Note: the PDK is modified. The flow below ran on ASAP7 with modified .lib files, in which the cells' delays, pin capacitances and power were randomly rescaled. The results are therefore not those of the original ASAP7. The other PDK files (.lef, .gds, wire RC) are unchanged.

**config.mk**
```make
export PLATFORM = asap7
export DESIGN_NAME = univ_shift_reg_flat
export DESIGN_NICKNAME = d
export VERILOG_FILES = /design/src/rtl/univ_shift_reg_pkg.sv /design/src/rtl/univ_shift_reg_if.sv /design/src/rtl/univ_shift_reg_op_unit.sv /design/src/rtl/univ_shift_reg.sv /design/src/flat_wrapper.sv
export SDC_FILE = /design/constraint.sdc
export NUM_CORES = 1
export LEC_CHECK = 0
export BUFFER_PORTS_ARGS = -buffer_cell BUFx2_ASAP7_75t_R
export CAP_MARGIN = 10
export CORE_MARGIN = 0.5
export CORE_UTILIZATION = 45
export CORNER = TC
export DETAILED_ROUTE_END_ITERATION = 8
export PLACE_DENSITY_LB_ADDON = 0.08
export SETUP_SLACK_MARGIN = 40.0
export SLEW_MARGIN = 15
export SYNTH_ARGS = -nofsm -noshare
export SYNTH_HDL_FRONTEND = slang
export SYNTH_SLANG_ARGS = --single-unit
export TC_NLDM_LIB_FILES = /design/modified/asap7sc7p5t_AO_RVT_TT_nldm_211120.lib /design/modified/asap7sc7p5t_INVBUF_RVT_TT_nldm_220122.lib /design/modified/asap7sc7p5t_OA_RVT_TT_nldm_211120.lib /design/modified/asap7sc7p5t_SIMPLE_RVT_TT_nldm_211120.lib /design/modified/asap7sc7p5t_SEQ_RVT_TT_nldm_220123.lib
```
**constraint.sdc**
```tcl
# times in ps, capacitances in fF
create_clock -name clk -period 230 [get_ports clk]
set_input_delay 11.5 -clock clk [delete_from_list [all_inputs] [get_ports clk]]
set_output_delay 11.5 -clock clk [all_outputs]
set_load 2 [all_outputs]
```
**src/rtl/univ_shift_reg_pkg.sv**
```systemverilog
// Shared types for the universal shift register: operation codes and burst FSM states.
package usr_pkg;

  typedef enum logic [2:0] {
    HOLD  = 3'd0,
    SHL   = 3'd1,
    SHR   = 3'd2,
    ROL   = 3'd3,
    ROR   = 3'd4,
    ASR   = 3'd5,
    LOAD  = 3'd6,
    CLEAR = 3'd7
  } usr_mode_t;

  typedef enum logic [1:0] {
    IDLE = 2'd0,
    RUN  = 2'd1,
    DONE = 2'd2
  } usr_state_t;

endpackage

```
**src/rtl/univ_shift_reg_if.sv**
```systemverilog
// Control/data bundle of one serial channel; master drives commands, slave returns state.
interface univ_shift_reg_if #(
  parameter int WIDTH = 64,
  parameter int CNT_W = 7
);
  logic             en;
  logic [2:0]       mode;
  logic             sin;
  logic [WIDTH-1:0] pdin;
  logic             start;
  logic [CNT_W-1:0] count;
  logic [WIDTH-1:0] q;
  logic             sout;
  logic             busy;
  logic             done;

  modport master (
    output en, mode, sin, pdin, start, count,
    input  q, sout, busy, done
  );

  modport slave (
    input  en, mode, sin, pdin, start, count,
    output q, sout, busy, done
  );
endinterface

```
**src/rtl/univ_shift_reg_op_unit.sv**
```systemverilog
// Combinational next-q / next-sout for a single shift-register operation.
module usr_op_unit
  import usr_pkg::*;
#(
  parameter int WIDTH = 64
) (
  input  logic [WIDTH-1:0] q_i,
  input  logic             sout_i,
  input  logic             sin_i,
  input  logic [WIDTH-1:0] pdin_i,
  input  usr_mode_t        mode_i,
  output logic [WIDTH-1:0] q_o,
  output logic             sout_o
);

  always_comb begin
    q_o    = q_i;
    sout_o = sout_i;
    unique case (mode_i)
      HOLD: ;
      SHL: begin
        q_o    = {q_i[WIDTH-2:0], sin_i};
        sout_o = q_i[WIDTH-1];
      end
      SHR: begin
        q_o    = {sin_i, q_i[WIDTH-1:1]};
        sout_o = q_i[0];
      end
      ROL: begin
        q_o    = {q_i[WIDTH-2:0], q_i[WIDTH-1]};
        sout_o = q_i[WIDTH-1];
      end
      ROR: begin
        q_o    = {q_i[0], q_i[WIDTH-1:1]};
        sout_o = q_i[0];
      end
      ASR: begin
        q_o    = {q_i[WIDTH-1], q_i[WIDTH-1:1]};
        sout_o = q_i[0];
      end
      LOAD:  q_o = pdin_i;
      CLEAR: begin
        q_o    = '0;
        sout_o = 1'b0;
      end
      default: ;
    endcase
  end

endmodule

```
**src/rtl/univ_shift_reg.sv**
```systemverilog
// Universal shift register with direct operations and a counted burst engine.
module univ_shift_reg
  import usr_pkg::*;
#(
  parameter int WIDTH = 64,
  parameter int CNT_W = 7
) (
  input logic              clk,
  input logic              r,
  univ_shift_reg_if.slave  bus
);

  usr_state_t       state_q, state_d;
  usr_mode_t        mode_l_q, mode_l_d;
  logic [CNT_W-1:0] cnt_q, cnt_d;
  logic [WIDTH-1:0] q_q, q_d;
  logic             sout_q, sout_d;

  usr_mode_t        op_mode;
  logic             do_op;
  logic [WIDTH-1:0] op_q;
  logic             op_sout;

  always_ff @(posedge clk) begin
    if (!r) begin
      state_q  <= IDLE;
      mode_l_q <= HOLD;
      cnt_q    <= '0;
      q_q      <= '0;
      sout_q   <= 1'b0;
    end else begin
      state_q  <= state_d;
      mode_l_q <= mode_l_d;
      cnt_q    <= cnt_d;
      q_q      <= q_d;
      sout_q   <= sout_d;
    end
  end

  // DONE accepts a new start just like IDLE, which allows back-to-back bursts.
  always_comb begin
    state_d  = state_q;
    mode_l_d = mode_l_q;
    cnt_d    = cnt_q;
    unique case (state_q)
      RUN: begin
        if (bus.en) begin
          cnt_d = cnt_q - 1'b1;
          if (cnt_q == CNT_W'(1)) state_d = DONE;
        end
      end
      default: begin
        state_d = IDLE;
        if (bus.start) begin
          mode_l_d = usr_mode_t'(bus.mode);
          cnt_d    = bus.count;
          state_d  = (bus.count != '0) ? RUN : DONE;
        end
      end
    endcase
  end

  // Bursts replay the latched mode; the start cycle itself never executes an op.
  always_comb begin
    op_mode = usr_mode_t'(bus.mode);
    do_op   = bus.en && !bus.start;
    if (state_q == RUN) begin
      op_mode = mode_l_q;
      do_op   = bus.en;
    end
  end

  usr_op_unit #(.WIDTH(WIDTH)) u_op (
    .q_i    (q_q),
    .sout_i (sout_q),
    .sin_i  (bus.sin),
    .pdin_i (bus.pdin),
    .mode_i (op_mode),
    .q_o    (op_q),
    .sout_o (op_sout)
  );

  assign q_d    = do_op ? op_q : q_q;
  assign sout_d = do_op ? op_sout : sout_q;

  assign bus.q    = q_q;
  assign bus.sout = sout_q;
  assign bus.busy = (state_q == RUN);
  assign bus.done = (state_q == DONE);

endmodule
```
**src/flat_wrapper.sv**
```systemverilog
// flat-port wrapper written by rule: the top's interface ports become plain ports
module univ_shift_reg_flat import usr_pkg::*;
#(
  parameter int WIDTH = 64,
  parameter int CNT_W = 7
)
  (clk, r, bus_en, bus_mode, bus_sin, bus_pdin, bus_start, bus_count, bus_q, bus_sout, bus_busy, bus_done);
  univ_shift_reg_if #(.WIDTH(WIDTH), .CNT_W(CNT_W)) bus_i ();
  input logic clk;
  input logic r;
  input wire logic [$bits(bus_i.en)-1:0] bus_en;
  input wire logic [$bits(bus_i.mode)-1:0] bus_mode;
  input wire logic [$bits(bus_i.sin)-1:0] bus_sin;
  input wire logic [$bits(bus_i.pdin)-1:0] bus_pdin;
  input wire logic [$bits(bus_i.start)-1:0] bus_start;
  input wire logic [$bits(bus_i.count)-1:0] bus_count;
  output wire logic [$bits(bus_i.q)-1:0] bus_q;
  output wire logic [$bits(bus_i.sout)-1:0] bus_sout;
  output wire logic [$bits(bus_i.busy)-1:0] bus_busy;
  output wire logic [$bits(bus_i.done)-1:0] bus_done;
  assign bus_i.en = bus_en;
  assign bus_i.mode = bus_mode;
  assign bus_i.sin = bus_sin;
  assign bus_i.pdin = bus_pdin;
  assign bus_i.start = bus_start;
  assign bus_i.count = bus_count;
  assign bus_q = bus_i.q;
  assign bus_sout = bus_i.sout;
  assign bus_busy = bus_i.busy;
  assign bus_done = bus_i.done;
  univ_shift_reg #(.WIDTH(WIDTH), .CNT_W(CNT_W)) u_core (.clk(clk), .r(r), .bus(bus_i));
endmodule
```
**asap7_excerpts/config.mk**
```make
# From asap7/config.mk (excerpt)
# The design's config.mk overrides what is set with ?=.
export DONT_USE_CELLS          = *x1p*_ASAP7* *xp*_ASAP7*
export DONT_USE_CELLS          += SDF* ICG*
export MIN_ROUTING_LAYER       ?= M2
export MIN_CLK_ROUTING_LAYER   ?= M4
export MAX_ROUTING_LAYER       ?= M7
```
**asap7_excerpts/tech.lef**
```lef
# From asap7/lef/asap7_tech_1x_201209.lef (excerpt)
LAYER M2
  TYPE ROUTING ;
  DIRECTION HORIZONTAL ;
  WIDTH 0.018 ;
  PITCH 0.045 0.036 ;
END M2
LAYER M3
  TYPE ROUTING ;
  DIRECTION VERTICAL ;
  PITCH 0.036 ;
  WIDTH 0.018 ;
END M3
LAYER M4
  TYPE ROUTING ;
  DIRECTION HORIZONTAL ;
  PITCH 0.048 ;
  WIDTH 0.024 ;
END M4
LAYER M5
  TYPE ROUTING ;
  DIRECTION VERTICAL ;
  PITCH 0.048 ;
  WIDTH 0.024 ;
END M5
LAYER M6
  TYPE ROUTING ;
  DIRECTION HORIZONTAL ;
  PITCH 0.064 ;
  WIDTH 0.032 ;
END M6
LAYER M7
  TYPE ROUTING ;
  DIRECTION VERTICAL ;
  PITCH 0.064 ;
  WIDTH 0.032 ;
  TYPE ROUTING ;
  DIRECTION VERTICAL ;
END M7
# From asap7/lef/asap7sc7p5t_28_R_1x_220121a.lef (excerpt)
SITE asap7sc7p5t
  CLASS CORE ;
  SIZE 0.054 BY 0.270 ;
END asap7sc7p5t
```
**asap7_excerpts/setRC.tcl**
```tcl
# From asap7/setRC.tcl (excerpt)
# Resistance in kohm and capacitance in fF, per um of wire. Final timing uses extracted values instead.
set_layer_rc -layer M2 -resistance 4.62311E-02 -capacitance 1.84542E-01
set_layer_rc -layer M3 -resistance 3.63251E-02 -capacitance 1.53955E-01
set_layer_rc -layer M4 -resistance 2.03083E-02 -capacitance 1.89434E-01
set_layer_rc -layer M5 -resistance 1.93005E-02 -capacitance 1.71593E-01
set_layer_rc -layer M6 -resistance 1.18619E-02 -capacitance 1.76146E-01
set_layer_rc -layer M7 -resistance 1.25311E-02 -capacitance 1.47030E-01
set_wire_rc -signal -resistance 3.23151E-02 -capacitance 1.73323E-01
set_wire_rc -clock -resistance 5.13971E-02 -capacitance 1.44549E-01
```
**asap7_excerpts/modified/cells.lib**
```liberty
/* Modified .lib (not the original ASAP7 values) */
/* Excerpt of the modified library that the flow read. Cells: for some kinds of gate, the type with
   the most total area after synthesis of the first run. It also covers part of the worst setup path
   after layout of the first run. Delay tables are given for some arcs of that path, cut to the rows
   and columns near its slews and loads. Of an arc's conditions, only those that set its delay on
   the path are kept. The other tables are samples, cut to their first index points. Units and
   nominal conditions, the same in each file, are given once. Everything else is left out. */
/* /design/modified/asap7sc7p5t_AO_RVT_TT_nldm_211120.lib (modified) */
library (asap7sc7p5t_AO_RVT_TT_nldm_211120) {
  delay_model : table_lookup;
  capacitive_load_unit (1,ff);
  leakage_power_unit : "1pW";
  time_unit : "1ps";
  voltage_unit : "1V";
  nom_voltage : 0.7;
  lu_table_template (delay_template_7x7_x1) {
    variable_1 : input_net_transition;
    variable_2 : total_output_net_capacitance;
  }
  cell (AO21x1_ASAP7_75t_R) {
    area : 0.08748;
    leakage_power () {
      value : 120.12;
    }
    pin (Y) {
      direction : output;
      function : "(A1 * A2) + (B)";
      timing () {
        related_pin : "A1";
        timing_sense : positive_unate;
        timing_type : combinational;
        cell_rise (delay_template_7x7_x1) {
          index_1 ("5, 10, 20");
          index_2 ("0.72, 1.44, 2.88");
          values ( \
            "9.92881, 11.8776, 15.4187", \
            "10.5886, 12.5364, 16.0743", \
            "11.8004, 13.7503, 17.2954" \
          );
        }
      }
    }
    pin (A1) {
      direction : input;
      capacitance : 0.550465;
      rise_capacitance : 0.550465;
      fall_capacitance : 0.542004;
    }
    pin (A2) {
      direction : input;
      capacitance : 0.56432;
      rise_capacitance : 0.56432;
      fall_capacitance : 0.563914;
    }
    pin (B) {
      direction : input;
      capacitance : 0.56503;
      rise_capacitance : 0.558865;
      fall_capacitance : 0.56503;
    }
  }
}
/* /design/modified/asap7sc7p5t_INVBUF_RVT_TT_nldm_220122.lib (modified) */
library (asap7sc7p5t_INVBUF_RVT_TT_nldm_211120) {
  lu_table_template (delay_template_7x7_x1) {
    variable_1 : input_net_transition;
    variable_2 : total_output_net_capacitance;
  }
  power_lut_template (power_template_7x7_x1) {
    variable_1 : input_transition_time;
    variable_2 : total_output_net_capacitance;
  }
  cell (BUFx3_ASAP7_75t_R) {
    area : 0.08748;
    pin (Y) {
      direction : output;
      function : "A";
      timing () {
        related_pin : "A";
        timing_sense : positive_unate;
        timing_type : combinational;
        cell_fall (delay_template_7x7_x1) {
          index_1 ("5, 10, 20");
          index_2 ("1.44, 2.88, 5.76");
          values ( \
            "11.6477, 13.2067, 15.8378", \
            "12.833, 14.3965, 17.0265", \
            "15.4157, 16.9655, 19.581" \
          );
        }
      }
    }
    pin (A) {
      direction : input;
      capacitance : 0.465897;
      rise_capacitance : 0.465897;
      fall_capacitance : 0.465879;
    }
  }
  cell (BUFx6f_ASAP7_75t_R) {
    area : 0.1458;
    leakage_power () {
      value : 278.305;
    }
    pin (Y) {
      direction : output;
      function : "A";
      internal_power () {
        related_pin : "A";
        rise_power (power_template_7x7_x1) {
          index_1 ("5, 10, 20");
          index_2 ("2.88, 5.76, 11.52");
          values ( \
            "0.675971, 0.706591, 0.737131", \
            "0.662055, 0.690476, 0.721371", \
            "0.642562, 0.666251, 0.692765" \
          );
        }
      }
    }
    pin (A) {
      direction : input;
      capacitance : 0.890124;
      rise_capacitance : 0.889251;
      fall_capacitance : 0.890124;
    }
  }
  cell (INVx1_ASAP7_75t_R) {
    area : 0.04374;
    leakage_power () {
      value : 34.788;
    }
    pin (Y) {
      direction : output;
      function : "!A";
      timing () {
        related_pin : "A";
        timing_sense : negative_unate;
        timing_type : combinational;
        cell_rise (delay_template_7x7_x1) {
          index_1 ("5, 10");
          index_2 ("0.72, 1.44");
          values ( \
            "4.90408, 6.98729", \
            "6.17655, 8.24729" \
          );
        }
      }
    }
    pin (A) {
      direction : input;
      capacitance : 0.564134;
      rise_capacitance : 0.564134;
      fall_capacitance : 0.563879;
    }
  }
}
/* /design/modified/asap7sc7p5t_OA_RVT_TT_nldm_211120.lib (modified) */
library (asap7sc7p5t_OA_RVT_TT_nldm_211120) {
  lu_table_template (delay_template_7x7_x1) {
    variable_1 : input_net_transition;
    variable_2 : total_output_net_capacitance;
  }
  power_lut_template (power_template_7x7_x1) {
    variable_1 : input_transition_time;
    variable_2 : total_output_net_capacitance;
  }
  cell (OA21x2_ASAP7_75t_R) {
    area : 0.10206;
    pin (Y) {
      direction : output;
      function : "(A1 * B) + (A2 * B)";
      timing () {
        related_pin : "B";
        timing_sense : positive_unate;
        timing_type : combinational;
        when : "(A1 * !A2)";
        cell_fall (delay_template_7x7_x1) {
          index_1 ("5, 10, 20");
          index_2 ("1.44, 2.88, 5.76");
          values ( \
            "9.63807, 11.3411, 14.2787", \
            "10.6648, 12.3661, 15.3032", \
            "12.7153, 14.4167, 17.3652" \
          );
        }
      }
    }
    pin (A1) {
      direction : input;
      capacitance : 0.510309;
      rise_capacitance : 0.503373;
      fall_capacitance : 0.510309;
    }
    pin (A2) {
      direction : input;
      capacitance : 0.5381;
      rise_capacitance : 0.53721;
      fall_capacitance : 0.5381;
    }
    pin (B) {
      direction : input;
      capacitance : 0.526842;
      rise_capacitance : 0.526842;
      fall_capacitance : 0.519902;
    }
  }
  cell (OA222x2_ASAP7_75t_R) {
    area : 0.17496;
    leakage_power () {
      value : 187.66;
    }
    pin (Y) {
      direction : output;
      function : "(A1 * B1 * C1) + (A1 * B1 * C2) + (A1 * B2 * C1) + (A1 * B2 * C2) + (A2 * B1 * C1) + (A2 * B1 * C2) + (A2 * B2 * C1) + (A2 * B2 * C2)";
      internal_power () {
        related_pin : "C2";
        when : "(!A1 * A2 * !B1 * B2 * !C1)";
        rise_power (power_template_7x7_x1) {
          index_1 ("5, 10, 20");
          index_2 ("1.44, 2.88");
          values ( \
            "0.213868, 0.218419", \
            "0.21356, 0.216915", \
            "0.209164, 0.213134" \
          );
        }
      }
    }
    pin (A1) {
      direction : input;
      capacitance : 0.541945;
      rise_capacitance : 0.541837;
      fall_capacitance : 0.541945;
    }
    pin (A2) {
      direction : input;
      capacitance : 0.501796;
      rise_capacitance : 0.495534;
      fall_capacitance : 0.501796;
    }
    pin (B1) {
      direction : input;
      capacitance : 0.501029;
      rise_capacitance : 0.501029;
      fall_capacitance : 0.495097;
    }
    pin (B2) {
      direction : input;
      capacitance : 0.458999;
      rise_capacitance : 0.458146;
      fall_capacitance : 0.458999;
    }
    pin (C1) {
      direction : input;
      capacitance : 0.504603;
      rise_capacitance : 0.504603;
      fall_capacitance : 0.49793;
    }
    pin (C2) {
      direction : input;
      capacitance : 0.473972;
      rise_capacitance : 0.473972;
      fall_capacitance : 0.473629;
    }
  }
}
/* /design/modified/asap7sc7p5t_SIMPLE_RVT_TT_nldm_211120.lib (modified) */
library (asap7sc7p5t_SIMPLE_RVT_TT_nldm_211120) {
  lu_table_template (delay_template_7x7_x1) {
    variable_1 : input_net_transition;
    variable_2 : total_output_net_capacitance;
  }
  cell (AND3x1_ASAP7_75t_R) {
    area : 0.08748;
    leakage_power () {
      value : 86.6536;
    }
    pin (Y) {
      direction : output;
      function : "(A * B * C)";
      timing () {
        related_pin : "A";
        timing_sense : positive_unate;
        timing_type : combinational;
        cell_rise (delay_template_7x7_x1) {
          index_1 ("5, 10, 20");
          index_2 ("0.72, 1.44, 2.88");
          values ( \
            "19.0558, 22.3465, 27.9742", \
            "20.1831, 23.515, 29.078", \
            "22.6766, 25.9127, 31.5305" \
          );
        }
      }
    }
    pin (A) {
      direction : input;
      capacitance : 0.471804;
      rise_capacitance : 0.471282;
      fall_capacitance : 0.471804;
    }
    pin (B) {
      direction : input;
      capacitance : 0.442412;
      rise_capacitance : 0.442412;
      fall_capacitance : 0.432881;
    }
    pin (C) {
      direction : input;
      capacitance : 0.441832;
      rise_capacitance : 0.441832;
      fall_capacitance : 0.431422;
    }
  }
  cell (NAND2x1_ASAP7_75t_R) {
    area : 0.08748;
    leakage_power () {
      value : 88.4984;
    }
    pin (Y) {
      direction : output;
      function : "(!A) + (!B)";
    }
    pin (A) {
      direction : input;
      capacitance : 0.772343;
      rise_capacitance : 0.772343;
      fall_capacitance : 0.744097;
    }
    pin (B) {
      direction : input;
      capacitance : 0.772458;
      rise_capacitance : 0.771298;
      fall_capacitance : 0.772458;
    }
  }
  cell (NAND2x2_ASAP7_75t_R) {
    area : 0.1458;
    pin (Y) {
      direction : output;
      function : "(!A) + (!B)";
      timing () {
        related_pin : "A";
        timing_sense : negative_unate;
        timing_type : combinational;
        cell_rise (delay_template_7x7_x1) {
          index_1 ("5, 10");
          index_2 ("1.44, 2.88");
          values ( \
            "7.83408, 10.1415", \
            "9.12114, 11.3971" \
          );
        }
      }
    }
    pin (A) {
      direction : input;
      capacitance : 1.4992;
      rise_capacitance : 1.4992;
      fall_capacitance : 1.44108;
    }
    pin (B) {
      direction : input;
      capacitance : 1.59083;
      rise_capacitance : 1.58975;
      fall_capacitance : 1.59083;
    }
  }
  cell (NOR2x1_ASAP7_75t_R) {
    area : 0.08748;
    leakage_power () {
      value : 55.8027;
    }
    pin (Y) {
      direction : output;
      function : "(!A * !B)";
      timing () {
        related_pin : "A";
        timing_sense : negative_unate;
        timing_type : combinational;
        cell_rise (delay_template_7x7_x1) {
          index_1 ("5, 10, 20");
          index_2 ("0.72, 1.44");
          values ( \
            "6.83716, 8.90402", \
            "7.94484, 10.028", \
            "9.70351, 12.0216" \
          );
        }
      }
    }
    pin (A) {
      direction : input;
      capacitance : 1.02139;
      rise_capacitance : 0.983018;
      fall_capacitance : 1.02139;
    }
    pin (B) {
      direction : input;
      capacitance : 1.03752;
      rise_capacitance : 1.03752;
      fall_capacitance : 1.035;
    }
  }
  cell (OR4x1_ASAP7_75t_R) {
    area : 0.10206;
    leakage_power () {
      value : 63.9554;
    }
    pin (Y) {
      direction : output;
      function : "(A) + (B) + (C) + (D)";
      timing () {
        related_pin : "D";
        timing_sense : positive_unate;
        timing_type : combinational;
        cell_fall (delay_template_7x7_x1) {
          index_1 ("5, 10");
          index_2 ("0.72, 1.44, 2.88");
          values ( \
            "31.9064, 35.448, 41.189", \
            "32.7856, 36.3162, 42.0564" \
          );
        }
      }
    }
    pin (A) {
      direction : input;
      capacitance : 0.423284;
      rise_capacitance : 0.423284;
      fall_capacitance : 0.420674;
    }
    pin (B) {
      direction : input;
      capacitance : 0.391817;
      rise_capacitance : 0.384163;
      fall_capacitance : 0.391817;
    }
    pin (C) {
      direction : input;
      capacitance : 0.388922;
      rise_capacitance : 0.381291;
      fall_capacitance : 0.388922;
    }
    pin (D) {
      direction : input;
      capacitance : 0.402735;
      rise_capacitance : 0.393902;
      fall_capacitance : 0.402735;
    }
  }
}
/* /design/modified/asap7sc7p5t_SEQ_RVT_TT_nldm_220123.lib (modified) */
library (asap7sc7p5t_SEQ_RVT_TT_nldm_220123) {
  lu_table_template (delay_template_7x7) {
    variable_1 : input_net_transition;
    variable_2 : total_output_net_capacitance;
  }
  power_lut_template (passive_power_template_7x1) {
    variable_1 : input_transition_time;
  }
  cell (DFFHQNx1_ASAP7_75t_R) {
    area : 0.2916;
    leakage_power () {
      value : 236.629;
    }
    pin (QN) {
      direction : output;
      function : "IQN";
      timing () {
        related_pin : "CLK";
        timing_sense : non_unate;
        timing_type : rising_edge;
        cell_fall (delay_template_7x7) {
          index_1 ("10, 20, 40");
          index_2 ("0.72, 1.44");
          values ( \
            "41.9504, 46.6062", \
            "44.862, 49.5191", \
            "49.8794, 54.5293" \
          );
        }
      }
    }
    pin (CLK) {
      direction : input;
      capacitance : 0.356052;
      rise_capacitance : 0.35585;
      fall_capacitance : 0.356052;
      internal_power () {
        when : "(!D * !QN)";
        fall_power (passive_power_template_7x1) {
          index_1 ("5, 10");
          values ( \
            "0.418901, 0.416396" \
          );
        }
      }
    }
    pin (D) {
      direction : input;
      capacitance : 0.419117;
      rise_capacitance : 0.419117;
      fall_capacitance : 0.41678;
    }
    ff (IQN,IQNN) {
      clocked_on : "CLK";
      next_state : "!D";
    }
  }
}
```
The following results are with the modified .lib, not the original.
# ---- Use of the excerpt's cells after synthesis of the first run
# cell count area_um2
set synth_cells_by_type {}
lappend synth_cells_by_type {DFFHQNx1 77 22.453}
lappend synth_cells_by_type {OA222x2 61 10.673}
lappend synth_cells_by_type {BUFx6f 42 6.124}
lappend synth_cells_by_type {INVx1 137 5.992}
lappend synth_cells_by_type {NAND2x1 66 5.774}
lappend synth_cells_by_type {AO21x1 21 1.837}
lappend synth_cells_by_type {BUFx3 14 1.225}
lappend synth_cells_by_type {AND3x1 13 1.137}
lappend synth_cells_by_type {OA21x2 11 1.123}
lappend synth_cells_by_type {OR4x1 5 0.510}
lappend synth_cells_by_type {NOR2x1 4 0.350}
lappend synth_cells_by_type {NAND2x2 1 0.146}
lappend synth_cells_by_type {{other types (17)} 164 17.044}
lappend synth_cells_by_type {{all cells} 616 74.387}

# ---- Worst setup path after layout of the first run, arc by arc
# With extracted wires. A load is pins plus wire; the timer also models wire resistance, so a delay can differ from the table's value at that load.
dict set report layout_launch {
  kind {reg2reg}
  launch_clock_arrival_ps 40.4
}
# cell arc edges wire_delay_in_ps input_transition_ps output_load_fF arc_delay_ps out_arrival_ps
set layout_arcs {}
lappend layout_arcs {DFFHQNx1 {CLK -> QN} {rise -> fall} 0.0 14.2 1.12 45.7 86.1}
lappend layout_arcs {BUFx3 {A -> Y} {fall -> fall} 0.1 19.6 1.26 15.1 101.2}
lappend layout_arcs {BUFx3 {A -> Y} {fall -> fall} 0.1 5.4 1.23 11.5 112.8}
lappend layout_arcs {OR4x1 {D -> Y} {fall -> fall} 0.1 5.3 0.71 31.9 144.8}
lappend layout_arcs {OA21x2 {B -> Y} {fall -> fall} 0.1 11.9 1.94 11.6 156.5}
lappend layout_arcs {OA21x2 {B -> Y} {fall -> fall} 0.2 7.6 3.30 12.2 168.8}
lappend layout_arcs {BUFx10 {A -> Y} {fall -> fall} 0.4 10.4 22.39 18.6 187.8}
lappend layout_arcs {OA222x2 {B1 -> Y} {fall -> fall} 8.5 31.7 1.63 22.1 218.4}
lappend layout_arcs {NAND2x2 {A -> Y} {fall -> rise} 0.1 8.2 0.48 7.1 225.6}
lappend layout_arcs {OA211x2 {B -> Y} {rise -> rise} 0.0 6.9 0.57 14.2 239.8}
dict set report layout_capture {
  t_arrival_ps 239.9
  required_time_ps 261.1
  setup_slack_ps 21.2
}

The following results are with the modified .lib, not the original.
==> metrics.md, run 1 <==
| Metric | Value |
|---|---|
| Final RePlAce weighted congestion | `0.553` |
| CP Capture Point | `u_core.bus.q[36]` |
| Max-Cap Viols | `0` |
| Clock Tree Root | `BUFx4` |
| Initial DRC Count | `155` |
| Final setup viols | `0` |
| Final Skew | `2.63 ps` |
| Status | `completed` |
| Worst Path Arrival | `240 ps` |
| Slew margin rel. | `between 60% and 70%` |
| Post-synthesis cell type count | `29` |
| Setup slack, reg-to-reg | `21 ps` |
| CTS tree | `done` |
| Total track usage | `between 10% and 20%` |
| Die width | `13.9 um` |
| Core region area | `~160 um^2` |
| # placed instances | `761` |
| CP max stage delay | `roughly 46 ps` |
| Routed WL | `1740 um` |
| FF+latch count, synth | `77` |
| Crit. path cell count | `9` |
| Synthesized area per cell | `roughly 0.12 um^2` |
| H-tree levels | `3` |
| CTS Buffer Depth | `2` |
| Fin crit share | `90.8%` |
| Min-Delay Path Class | `input port to register` |
| Min cycle time layout | `209 ps` |
| Share of cells above drive strength 1 | `57.9%` |
| Largest net degree at the start of global routing | `49` |
| Largest cells by area after synthesis | `DFFHQNx1 30%, OA222x2 14%, OA211x2 10%` |
| Vias in the first global route | `5664` |
| Startpoint types | `register` |
| DR pass1 iterations | `4` |
| Worst r2r dst | `u_core.bus.q[36]` |
| Critical path buffer and inverter count | `3` |
| Total gr overflow | `0` |
| Vias | `6035` |
| Vias per cell | `roughly 7.3` |
| Ys Warns | `1` |
| Reg2reg path depth | `9` |
| Mapped Area | `74.4 um^2` |
| Clock-pin slew on the worst setup and hold paths | `between 10 and 15 ps` |
| P per Cell Area | `12600 mW/mm^2` |
| Number of nets in the finished design | `807` |
| Layout area overhead | `19.5%` |
| Initial Utilization | `between 40 and 50%` |
| Yosys top cell area share | `30.2%` |
| Post-synth top flop | `DFFHQNx1` |
| Seq/Total Area, Yosys | `30.2%` |
| Data required, critical path | `261 ps` |
| Layout Cells excl Fill | `826` |
| Antenna Cells | `0` |
| Sink Count | `77` |
| Die height | `13.9 um` |
| Worst reg2reg startpoint | `u_core.state_q[0]` |
| Row Count | `47` |
| Pleak | `between 0.07 and 0.08 uW` |
| Crit path kind | `register to register` |
| Die area | `approximately 190 um^2` |
| First-pass GRT wire length | `2680 um` |
| DRC viols | `0` |
| Worst-margin pin slew | `115 ps` |
| Number of routed nets with antenna violations | `0` |
| Synth area leader | `DFFHQNx1` |
| Clock Latency Late Sink | `41 ps` |
| CTS buffer count | `9` |
| Port Buf Inserts | `145` |
| Worst-path fanout max | `32` |
| Synth async-reset ratio | `0%` |
| Final slew viol count | `0` |
| Unrepaired setup endpoints after global routing | `true` |
| Hold violation count in the final report | `0` |
| Worst path top cell family by delay | `compound AO/OA/AOI/OAI gates` |
| Syn Nets | `695` |
| Sum Neg Setup Slack | `0 ps` |
| Peak supply drop | `3.40 mV` |
| Worst-path cell chain | `BUFx3 -> BUFx3 -> OR4x1 -> OA21x2 -> OA21x2 -> BUFx10 -> OA222x2 -> NAND2x2 -> OA211x2` |
| Top-level port count | `146` |
| Critical Path Start | `u_core.state_q[0]` |
| Slowest CP cell | `DFFHQNx1` |
| Crit. End Element | `register` |
| Peak Freq | `4790 MHz` |
| Avg WL per Cell | `2.11 um` |
| Post-DP HPWL | `1090 um` |
| Syn Inst Count | `slightly above 600` |
==> layer usage <==
layer	vias to the layer above	GRT usage [%]	routed length [um]
M2	3221	26.0	697
M3	422	19.7	805
M6	0	0	0
M7	-	0	0
M1	2303	-	-
M5	0	3.74	66
M4	89	3.04	174
==> final cells by class <==
| type | count | area (um^2) |
|---|---|---|
| fill | 942 | 73.5 |
| clock inverter | 3 | 0.219 |
| sequential | 77 | 22.5 |
| inverter | 139 | 6.14 |
| tap | 94 | 2.74 |
| multi-input combinational | 288 | 36.2 |
| clock buffer | 12 | 1.27 |
| timing repair buffer | 213 | 19.9 |
==> where the power goes <==
part	total [uW]	switching (uW)	internal (uW)
combinational	506	198	308
clock	254	119	134
sequential	361	28.9	332
total	1120	346	774
==> registers in the layout, summed over array words and instances, names as in the netlist <==
signal / cells
u_core.bus.sout: 1
u_core.mode_l_q: 3
u_core.cnt_q: 7
u_core.bus.q: 64
u_core.state_q: 2
==> how the worst min path moves through the flow <==
stage,slack [ps],cells after the start,endpoint,start
2_1_floorplan,24,2,u_core.cnt_q[0],bus_count[0]
5_1_grt,1,4,u_core.state_q[1],bus_count[5]
4_1_cts,2,4,u_core.state_q[1],bus_count[5]
6_report,3,4,u_core.state_q[1],bus_count[4]
3_3_place_gp,34,2,u_core.mode_l_q[1],bus_mode[1]
3_5_place_dp,34,2,u_core.mode_l_q[1],bus_mode[1]
==> Yosys cell counts, types with 11 or more instances <==
library cell,n
AND2x2,11
AND3x1,13
AO21x1,21
BUFx2,37
BUFx3,14
BUFx4f,20
BUFx6f,42
DFFHQNx1,77
INVx1,137
NAND2x1,66
OA211x2,66
OA21x2,11
OA222x2,61
==> worst register-to-register path, delay by kind of cell (launching register included) <==
family          cells  stage delay [ps]
buf+inv             3               46
compound gates      4               69
flops               1               46
simple gates        2               39
==> logic make-up after synthesis <==
logic type,share of synthesized area [%]
flip-flops,30.2
AO/OA/AOI/OAI,31.9
buffers and inverters,24.9
AND/OR/NAND/NOR,13.1
==> cells in the final DEF (no fill, tap or decap), types with 2 or more instances in the layout <==
| cell | instances |
|---|---|
| AND2x2 | 9 |
| AND2x4 | 2 |
| AND3x1 | 11 |
| AND3x4 | 2 |
| AND4x1 | 3 |
| AO21x1 | 20 |
| AO22x1 | 2 |
| AO32x1 | 5 |
| AOI21x1 | 6 |
| BUFx10 | 2 |
| BUFx12f | 12 |
| BUFx2 | 158 |
| BUFx3 | 20 |
| BUFx4 | 12 |
| BUFx4f | 5 |
| BUFx6f | 13 |
| BUFx8 | 2 |
| DFFHQNx1 | 77 |
| INVx1 | 136 |
| INVx2 | 3 |
| INVx3 | 2 |
| NAND2x1 | 30 |
| NAND2x2 | 37 |
| NOR2x1 | 4 |
| OA211x2 | 66 |
| OA21x2 | 11 |
| OA222x2 | 61 |
| OAI21x1 | 3 |
| OR2x6 | 2 |
| OR3x1 | 3 |
| OR4x1 | 5 |
==> stage by stage <==
step	instance area, um^2	power, uW	util (%)	worst slack, ps	hold slack [ps]
finish	88.9	1120	54.7	21.2	3.03
global route	88.9	1160	54.7	15.1	1.40
CTS	85.0	1080	52.3	27.2	1.53
detailed placement	77.6	770	47.8	14.7	33.6
global placement	77.6	769	47.8	17.2	33.5
floorplan	75.0	769	-	19.1	23.5
==> timing repair <==
action	CTS	global route
gates resized for setup	52	45
hold endpoints to repair	7	0
hold buffers	13	0
setup buffers	16	7
gates cloned	9	5
pin swaps	4	35
endpoints found under the setup margin	71	69
No activity file was read; power rests on OpenSTA's default activity.
==> run 2: changes to the inputs <==
==> constraint.sdc (replaced) <==
# times in ps, capacitances in fF
create_clock -name clk -period 205 [get_ports clk]
set_input_delay 61.5 -clock clk [delete_from_list [all_inputs] [get_ports clk]]
set_output_delay 61.5 -clock clk [all_outputs]
set_load 2 [all_outputs]
The following results are with the modified .lib, not the original.
==> run 2 against run 1 <==
The run now ends with negative setup slack unresolved. Core utilization up 13 points. Power is 34% higher. First-iteration DRC count grew 25%. Largest cell class is now non-clock buffers. Cell count grew 29%.
==> metrics.md, run 2 (synthesized netlist as in run 1, its figures left out) <==
| Metric | Value |
|---|---|
| Status | `finished, violations left (was completed)` |
| Failing checks | `negative setup slack` |
| Hold Path Depth | `2 (was 4)` |
| Startpoint types | `register (unchanged)` |
| M2 global-route usage | `27.8% (was 26.0%)` |
| Data required, critical path | `236 ps (was 261 ps)` |
| Number of routed nets with antenna violations | `0 (unchanged)` |
| Clock Latency Late Sink | `41 ps (about the same)` |
| Final worst slack | `-4.43 ps (was 21.2 ps)` |
| Sink Count | `77 (unchanged)` |
| First-pass GRT wire length | `2980 um (was 2680 um)` |
| Number of nets in the finished design | `1049 (was 807)` |
| Vias per cell | `6.70 (was 7.31)` |
| Hold path startpoint | `bus_mode[2] (was bus_count[4])` |
| Fillcell total | `880 (was 942)` |
| Crit. End Element | `register (unchanged)` |
| Vias in the first global route | `6514 (was 5664)` |
| Crit path kind | `register to register (unchanged)` |
| Peak supply drop | `4.14 mV (was 3.40 mV)` |
| Row Count | `47 (unchanged)` |
| Max FFs per register | `64 (unchanged)` |
| Share of cells above drive strength 1 | `65.1% (was 57.9%)` |
| Die area | `192 um^2 (unchanged)` |
| Max-Cap Viols | `0 (unchanged)` |
| Clock-pin slew on the worst setup and hold paths | `15 ps (was 14 ps)` |
| Hold_buf cts | `0 (was 13)` |
| Sum Neg Setup Slack | `-139 ps (was 0 ps)` |
| Final slew viol count | `0 (unchanged)` |
| M4 GRT Util | `2.94% (was 3.04%)` |
| CTS Buffer Depth | `2 (unchanged)` |
| Total track usage | `12.0% (was 10.7%)` |
| M2 Wirelength | `732 um (was 697 um)` |
| Hold EP | `u_core.mode_l_q[2] (was u_core.state_q[1])` |
| Fin util | `67.3% (was 54.7%)` |
| Die width | `13.9 um (unchanged)` |
| Vias | `7160 (was 6035)` |
| Core region area | `162 um^2 (unchanged)` |
| Most frequent cells in the layout | `332 x BUFx3, 136 x INVx1, 78 x BUFx2 (was 158 x BUFx2, 136 x INVx1, 77 x DFFHQNx1)` |
| Initial Utilization | `45.8% (unchanged)` |
| Die height | `13.9 um (unchanged)` |
| Routed WL | `2030 um (was 1740 um)` |
| DRC viols | `0 (unchanged)` |
| CTS buffer count | `9 (unchanged)` |
| Unrepaired setup endpoints after global routing | `true (unchanged)` |
| Port Buf Inserts | `145 (unchanged)` |
| Worst r2r dst | `u_core.bus.q[4] (was u_core.bus.q[36])` |
| Most common cell after layout, fill and taps aside | `BUFx3 (was BUFx2)` |
| H-tree levels | `3 (unchanged)` |
| Total gr overflow | `0 (unchanged)` |
| Avg WL per Cell | `1.90 um (was 2.11 um)` |
| Final Skew | `2.81 ps (was 2.63 ps)` |
| M3 Resource Use GR | `23.5% (was 19.7%)` |
| Largest net degree at the start of global routing | `30 (was 49)` |
| Pleak | `0.0966 uW (was 0.0717 uW)` |
| Worst-path fanout max | `6 (was 32)` |
| Layout area overhead | `46.9% (was 19.5%)` |
| Pre-CTS setup slack | `-2.58 ps (was 14.7 ps)` |
| Final setup viols | `58 (was 0)` |
| Clock Tree Root | `BUFx4 (unchanged)` |
| DR pass1 iterations | `4 (unchanged)` |
| Top-level port count | `146 (unchanged)` |
| Busiest grt layer | `M2 (unchanged)` |
| Min-Delay Path Class | `input port to register (unchanged)` |
| Min Hold Slack | `39.3 ps (was 3.03 ps)` |
| Peak Freq | `4770 MHz (was 4790 MHz)` |
| Setup slack, reg-to-reg | `-4 ps (was 21 ps)` |
| Wire length on M3 | `998 um (was 805 um)` |
| Initial DRC Count | `193 (was 155)` |
| CTS tree | `done (unchanged)` |
| Slew margin rel. | `78.8% (was 64.1%)` |
| M4 routed WL | `217 um (was 174 um)` |
| Post-DP HPWL | `1170 um (was 1090 um)` |
| Reg2reg path depth | `11 (was 9)` |
| Fin crit share | `102% (was 90.8%)` |
| Final RePlAce weighted congestion | `0.567 (was 0.553)` |
| Worst Path Arrival | `240 ps (about the same)` |
| Worst reg2reg startpoint | `u_core.state_q[1] (was u_core.state_q[0])` |
| P per Cell Area | `13700 mW/mm^2 (was 12600 mW/mm^2)` |
| Min cycle time layout | `209 ps (about the same)` |
| Antenna Cells | `0 (unchanged)` |
| Worst-margin pin slew | `67.9 ps (was 115 ps)` |
| Hold violation count in the final report | `0 (unchanged)` |
==> run 2: cell type report <==
| type | instances | area [um^2] | share of cell area (%) |
|---|---|---|---|
| tap | 94 | 2.74 | 2.51 |
| inverter | 139 | 6.14 | 5.62 |
| multi-input combinational | 289 | 34.6 | 31.7 |
| sequential | 77 | 22.5 | 20.5 |
| clock inverter | 5 | 0.321 | 0.294 |
| clock buffer | 10 | 1.04 | 0.947 |
| timing repair buffer | 454 | 41.9 | 38.4 |
==> run 2: worst max-delay path by stage <==
stage | from | cells past startpoint | slack, ps | end
floorplan | u_core.state_q[1] | 10 | -6 | u_core.bus.q[11]
global placement | bus_mode[1] | 10 | -3 | u_core.bus.q[22]
detailed placement | bus_mode[1] | 10 | -3 | u_core.bus.q[18]
CTS | u_core.state_q[0] | 4 | -3 | bus_done
global route | u_core.state_q[1] | 9 | -9 | u_core.bus.q[63]
finish | u_core.state_q[1] | 11 | -4 | u_core.bus.q[4]
==> run 2: power breakdown <==
part / total, uW / internal, uW / switching (uW) / leakage (uW)
clock network: 265 / 129 / 136 / 0.00103
logic: 840 / 580 / 260 / 0.0778
registers: 394 / 372 / 22.1 / 0.0178
total: 1500 / 1080 / 418 / 0.0966
==> run 2: critical path: stages, from the launching register on <==
cell,delay [ps]
DFFHQNx1,48
BUFx3,15
INVx2,4
BUFx3,11
OR4x1,28
OA21x2,11
OA21x2,14
BUFx6f,15
BUFx3,13
OA222x2,16
NAND2x1,8
OA211x2,14
==> run 2: timing repair <==
action                                  4_1_cts  5_1_grt
gates resized for setup                      97       35
endpoints found under the setup margin      138      140
cloned                                        4        8
setup buffers                               192       64
pin swaps                                     9       44
==> run 2: stage by stage <==
step	area (um^2)	total power, uW	cells
2_1_floorplan	75.2	865	616
5_1_grt	109	1540	1068
3_5_place_dp	80.2	895	785
3_3_place_gp	80.2	894	785
4_1_cts	101	1390	996
6_report	109	1500	1068
==> run 2: routing by layer <==
metal  up-vias  share of wire, %
M7           -                 0
M5           0               4.0
M1        2789                 -
M3         542                49
M6           0                 0
M2        3725                36
M4         104                11
==> run 3: changes to the inputs <==
--- a/config.mk
+++ b/config.mk
@@ -7,7 +7,7 @@
 export LEC_CHECK = 0
 export BUFFER_PORTS_ARGS = -buffer_cell BUFx2_ASAP7_75t_R
 export CAP_MARGIN = 10
-export CORE_MARGIN = 0.5
+export CORE_MARGIN = 3
 export CORE_UTILIZATION = 45
 export CORNER = TC
 export DETAILED_ROUTE_END_ITERATION = 8
The following results are with the modified .lib, not the original.
==> run 3 against run 2 <==
Critical endpoint is now u_core.bus.q[51]. Maximum frequency barely moved. The run still ends with negative setup slack unresolved. Power fell by 7.0%. Die area rose by 85%. Largest power group unchanged. Via count fell by 7.9%.
==> metrics.md, run 3 (synthesized netlist as in run 1, its figures left out) <==
| Metric | Value |
|---|---|
| Layout area overhead | `34.3% (was 46.9%)` |
| Row Count | `46 (was 47)` |
| Sink Count | `77 (unchanged)` |
| CTS tree | `done (unchanged)` |
| Fin util | `62.8% (was 67.3%)` |
| Final Skew | `2.23 ps (was 2.81 ps)` |
| Antenna Cells | `0 (unchanged)` |
| Most frequent cells in the layout | `216 x BUFx3, 135 x INVx1, 79 x BUFx2 (was 332 x BUFx3, 136 x INVx1, 78 x BUFx2)` |
| Fin crit share | `102% (about the same)` |
| Most common cell after layout, fill and taps aside | `BUFx3 (unchanged)` |
| Die width | `18.9 um (was 13.9 um)` |
| Startpoint types | `register (unchanged)` |
| Hold violation count in the final report | `0 (unchanged)` |
| Sw Ratio | `28.5% (was 27.9%)` |
| Final setup viols | `66 (was 58)` |
| First-pass GRT wire length | `3070 um (was 2980 um)` |
| Pleak | `0.0862 uW (was 0.0966 uW)` |
| Unrepaired setup endpoints after global routing | `true (unchanged)` |
| Number of routed nets with antenna violations | `0 (unchanged)` |
| CP max stage delay | `48 ps (about the same)` |
| H-tree levels | `3 (unchanged)` |
| Worst-path fanout max | `18 (was 6)` |
| Data required, critical path | `237 ps (was 236 ps)` |
| Layout Cells excl Fill | `954 (was 1068)` |
| DRC viols | `0 (unchanged)` |
| Die area | `356 um^2 (was 192 um^2)` |
| Crit. End Element | `register (unchanged)` |
| Peak Freq | `4770 MHz (about the same)` |
| Final slew viol count | `0 (unchanged)` |
| Initial Utilization | `46.8% (was 45.8%)` |
| Slowest CP cell | `DFFHQNx1 (unchanged)` |
| Critical path buffer and inverter count | `4 (was 5)` |
| Share of cells above drive strength 1 | `60.6% (was 65.1%)` |
| Final RePlAce weighted congestion | `0.534 (was 0.567)` |
| Vias | `6596 (was 7160)` |
| Worst path top cell family by delay | `compound AO/OA/AOI/OAI gates (was buffers and inverters)` |
| Power Internal | `997 uW (was 1080 uW)` |
| Clock Tree Root | `BUFx4 (unchanged)` |
| Max FFs per register | `64 (unchanged)` |
| Max-Cap Viols | `0 (unchanged)` |
| Sum Neg Setup Slack | `-201 ps (was -139 ps)` |
| CTS Buffer Depth | `2 (unchanged)` |
| Core region area | `159 um^2 (was 162 um^2)` |
| Clock power share | `20.1% (was 17.7%)` |
| CTS buffer count | `9 (unchanged)` |
| Top-level port count | `146 (unchanged)` |
| Worst-path cell chain | `BUFx3 -> INVx2 -> OR4x1 -> OA21x2 -> BUFx3 -> OA21x2 -> BUFx12f -> OA222x2 -> NAND2x1 -> OA211x2 (was BUFx3 -> INVx2 -> BUFx3 -> OR4x1 -> OA21x2 -> OA21x2 -> BUFx6f -> BUFx3 -> OA222x2 -> NAND2x1 -> OA211x2)` |
| Vias in the first global route | `5454 (was 6514)` |
| P per Cell Area | `14000 mW/mm^2 (was 13700 mW/mm^2)` |
| Routed WL | `2200 um (was 2030 um)` |
| Crit path kind | `register to register (unchanged)` |
| Sequential share of power | `28.7% (was 26.3%)` |
| Pre-CTS setup slack | `-5.56 ps (was -2.58 ps)` |
| Power share of the combinational group | `51.2% (was 56.1%)` |
| Failing checks | `negative setup slack (unchanged)` |
| Post-DP HPWL | `1550 um (was 1170 um)` |
| Avg WL per Cell | `2.30 um (was 1.90 um)` |
| Final worst slack | `-4.63 ps (was -4.43 ps)` |
| # placed instances | `785 (unchanged)` |
| Status | `finished, violations left (unchanged)` |
| Total track usage | `6.72% (was 12.0%)` |
| Clock-pin slew on the worst setup and hold paths | `15 ps (about the same)` |
| Die height | `18.9 um (was 13.9 um)` |
| Slew margin rel. | `84.3% (was 78.8%)` |
| DR pass1 iterations | `4 (unchanged)` |
| Total gr overflow | `0 (unchanged)` |
| Initial DRC Count | `131 (was 193)` |
| Psw | `398 uW (was 418 uW)` |
| Peak supply drop | `3.86 mV (was 4.14 mV)` |
| Largest net degree at the start of global routing | `33 (was 30)` |
| Clock Latency Late Sink | `41 ps (about the same)` |
| Vias per cell | `6.91 (was 6.70)` |
| Number of nets in the finished design | `936 (was 1049)` |
| Worst-margin pin slew | `50.2 ps (was 67.9 ps)` |
| Worst Path Arrival | `241 ps (was 240 ps)` |
| Min cycle time layout | `210 ps (was 209 ps)` |
| Port Buf Inserts | `145 (unchanged)` |
| Min-Delay Path Class | `input port to register (unchanged)` |
[run 3: changes by cell type in the layout (fill, tap and decap cells not counted)]
| cell | change |
|---|---|
| BUFx3 | -116 |
| BUFx12f | +2 |
| BUFx4f | +2 |
| BUFx6f | +2 |
| NAND2x2 | -2 |
| AND3x1 | -1 |
| AND3x4 | +1 |
| BUFx2 | +1 |
| BUFx4 | -1 |
| INVx1 | -1 |
| NAND2x1 | +1 |
| NOR2x1 | +1 |
| NOR2x2 | -1 |
[run 3: path summary, 6_finish.rpt]
check	from	end	slack, ps	depth (start not counted)
worst min-delay path	bus_mode[2]	u_core.mode_l_q[2]	39	2
worst max-delay path	u_core.state_q[1]	u_core.bus.q[51]	-5	10
worst max register to register	u_core.state_q[1]	u_core.bus.q[51]	-5	10
worst min register to register	u_core.bus.q[0]	u_core.bus.q[0]	57	2
[run 3: what timing repair did]
action / 4_1_cts / 5_1_grt
setup buffers: 17 / 128
pin swaps: 5 / 11
resized for setup: 89 / 46
gates cloned: 5 / 3
hold buffers: 0 / 0
setup endpoints to repair: 138 / 140
[run 3: metrics by stage]
step / total power (uW) / hold WS, ps / area, um^2
2_1_floorplan: 865 / 53.5 / 75.2
3_3_place_gp: 904 / 56.1 / 80.4
3_5_place_dp: 905 / 56.2 / 80.4
4_1_cts: 1250 / 37.2 / 86.4
5_1_grt: 1440 / 35.3 / 99.9
6_report: 1390 / 38.5 / 99.9
[run 3: power groups by stage]
stage / Clock [uW] / Combinational (uW) / Sequential, uW
after global routing: 299 / 743 / 402
final: 280 / 715 / 400
after global placement: 0 / 490 / 415
after CTS: 284 / 558 / 405
after floorplan: 0 / 457 / 408
after detailed placement: 0 / 491 / 414
[run 3: final cells by class]
type	instances	area, um^2
Clock inverter	4	0.262
Tap cell	92	2.68
Multi-Input combinational cell	288	34.5
Sequential cell	77	22.5
Clock buffer	12	1.22
Inverter	139	6.15
Timing Repair Buffer	342	32.6
Fill cell	877	59.1
[run 3: metal layers]
metal  vias to the layer above  wire length [um]  track usage [%]
M1                        2563                 -                -
M2                        3456               801             14.4
M3                         475               949             11.5
M4                          96               296             3.87
M5                           4               150             3.36
M6                           2                 0                0
M7                           -                 0                0
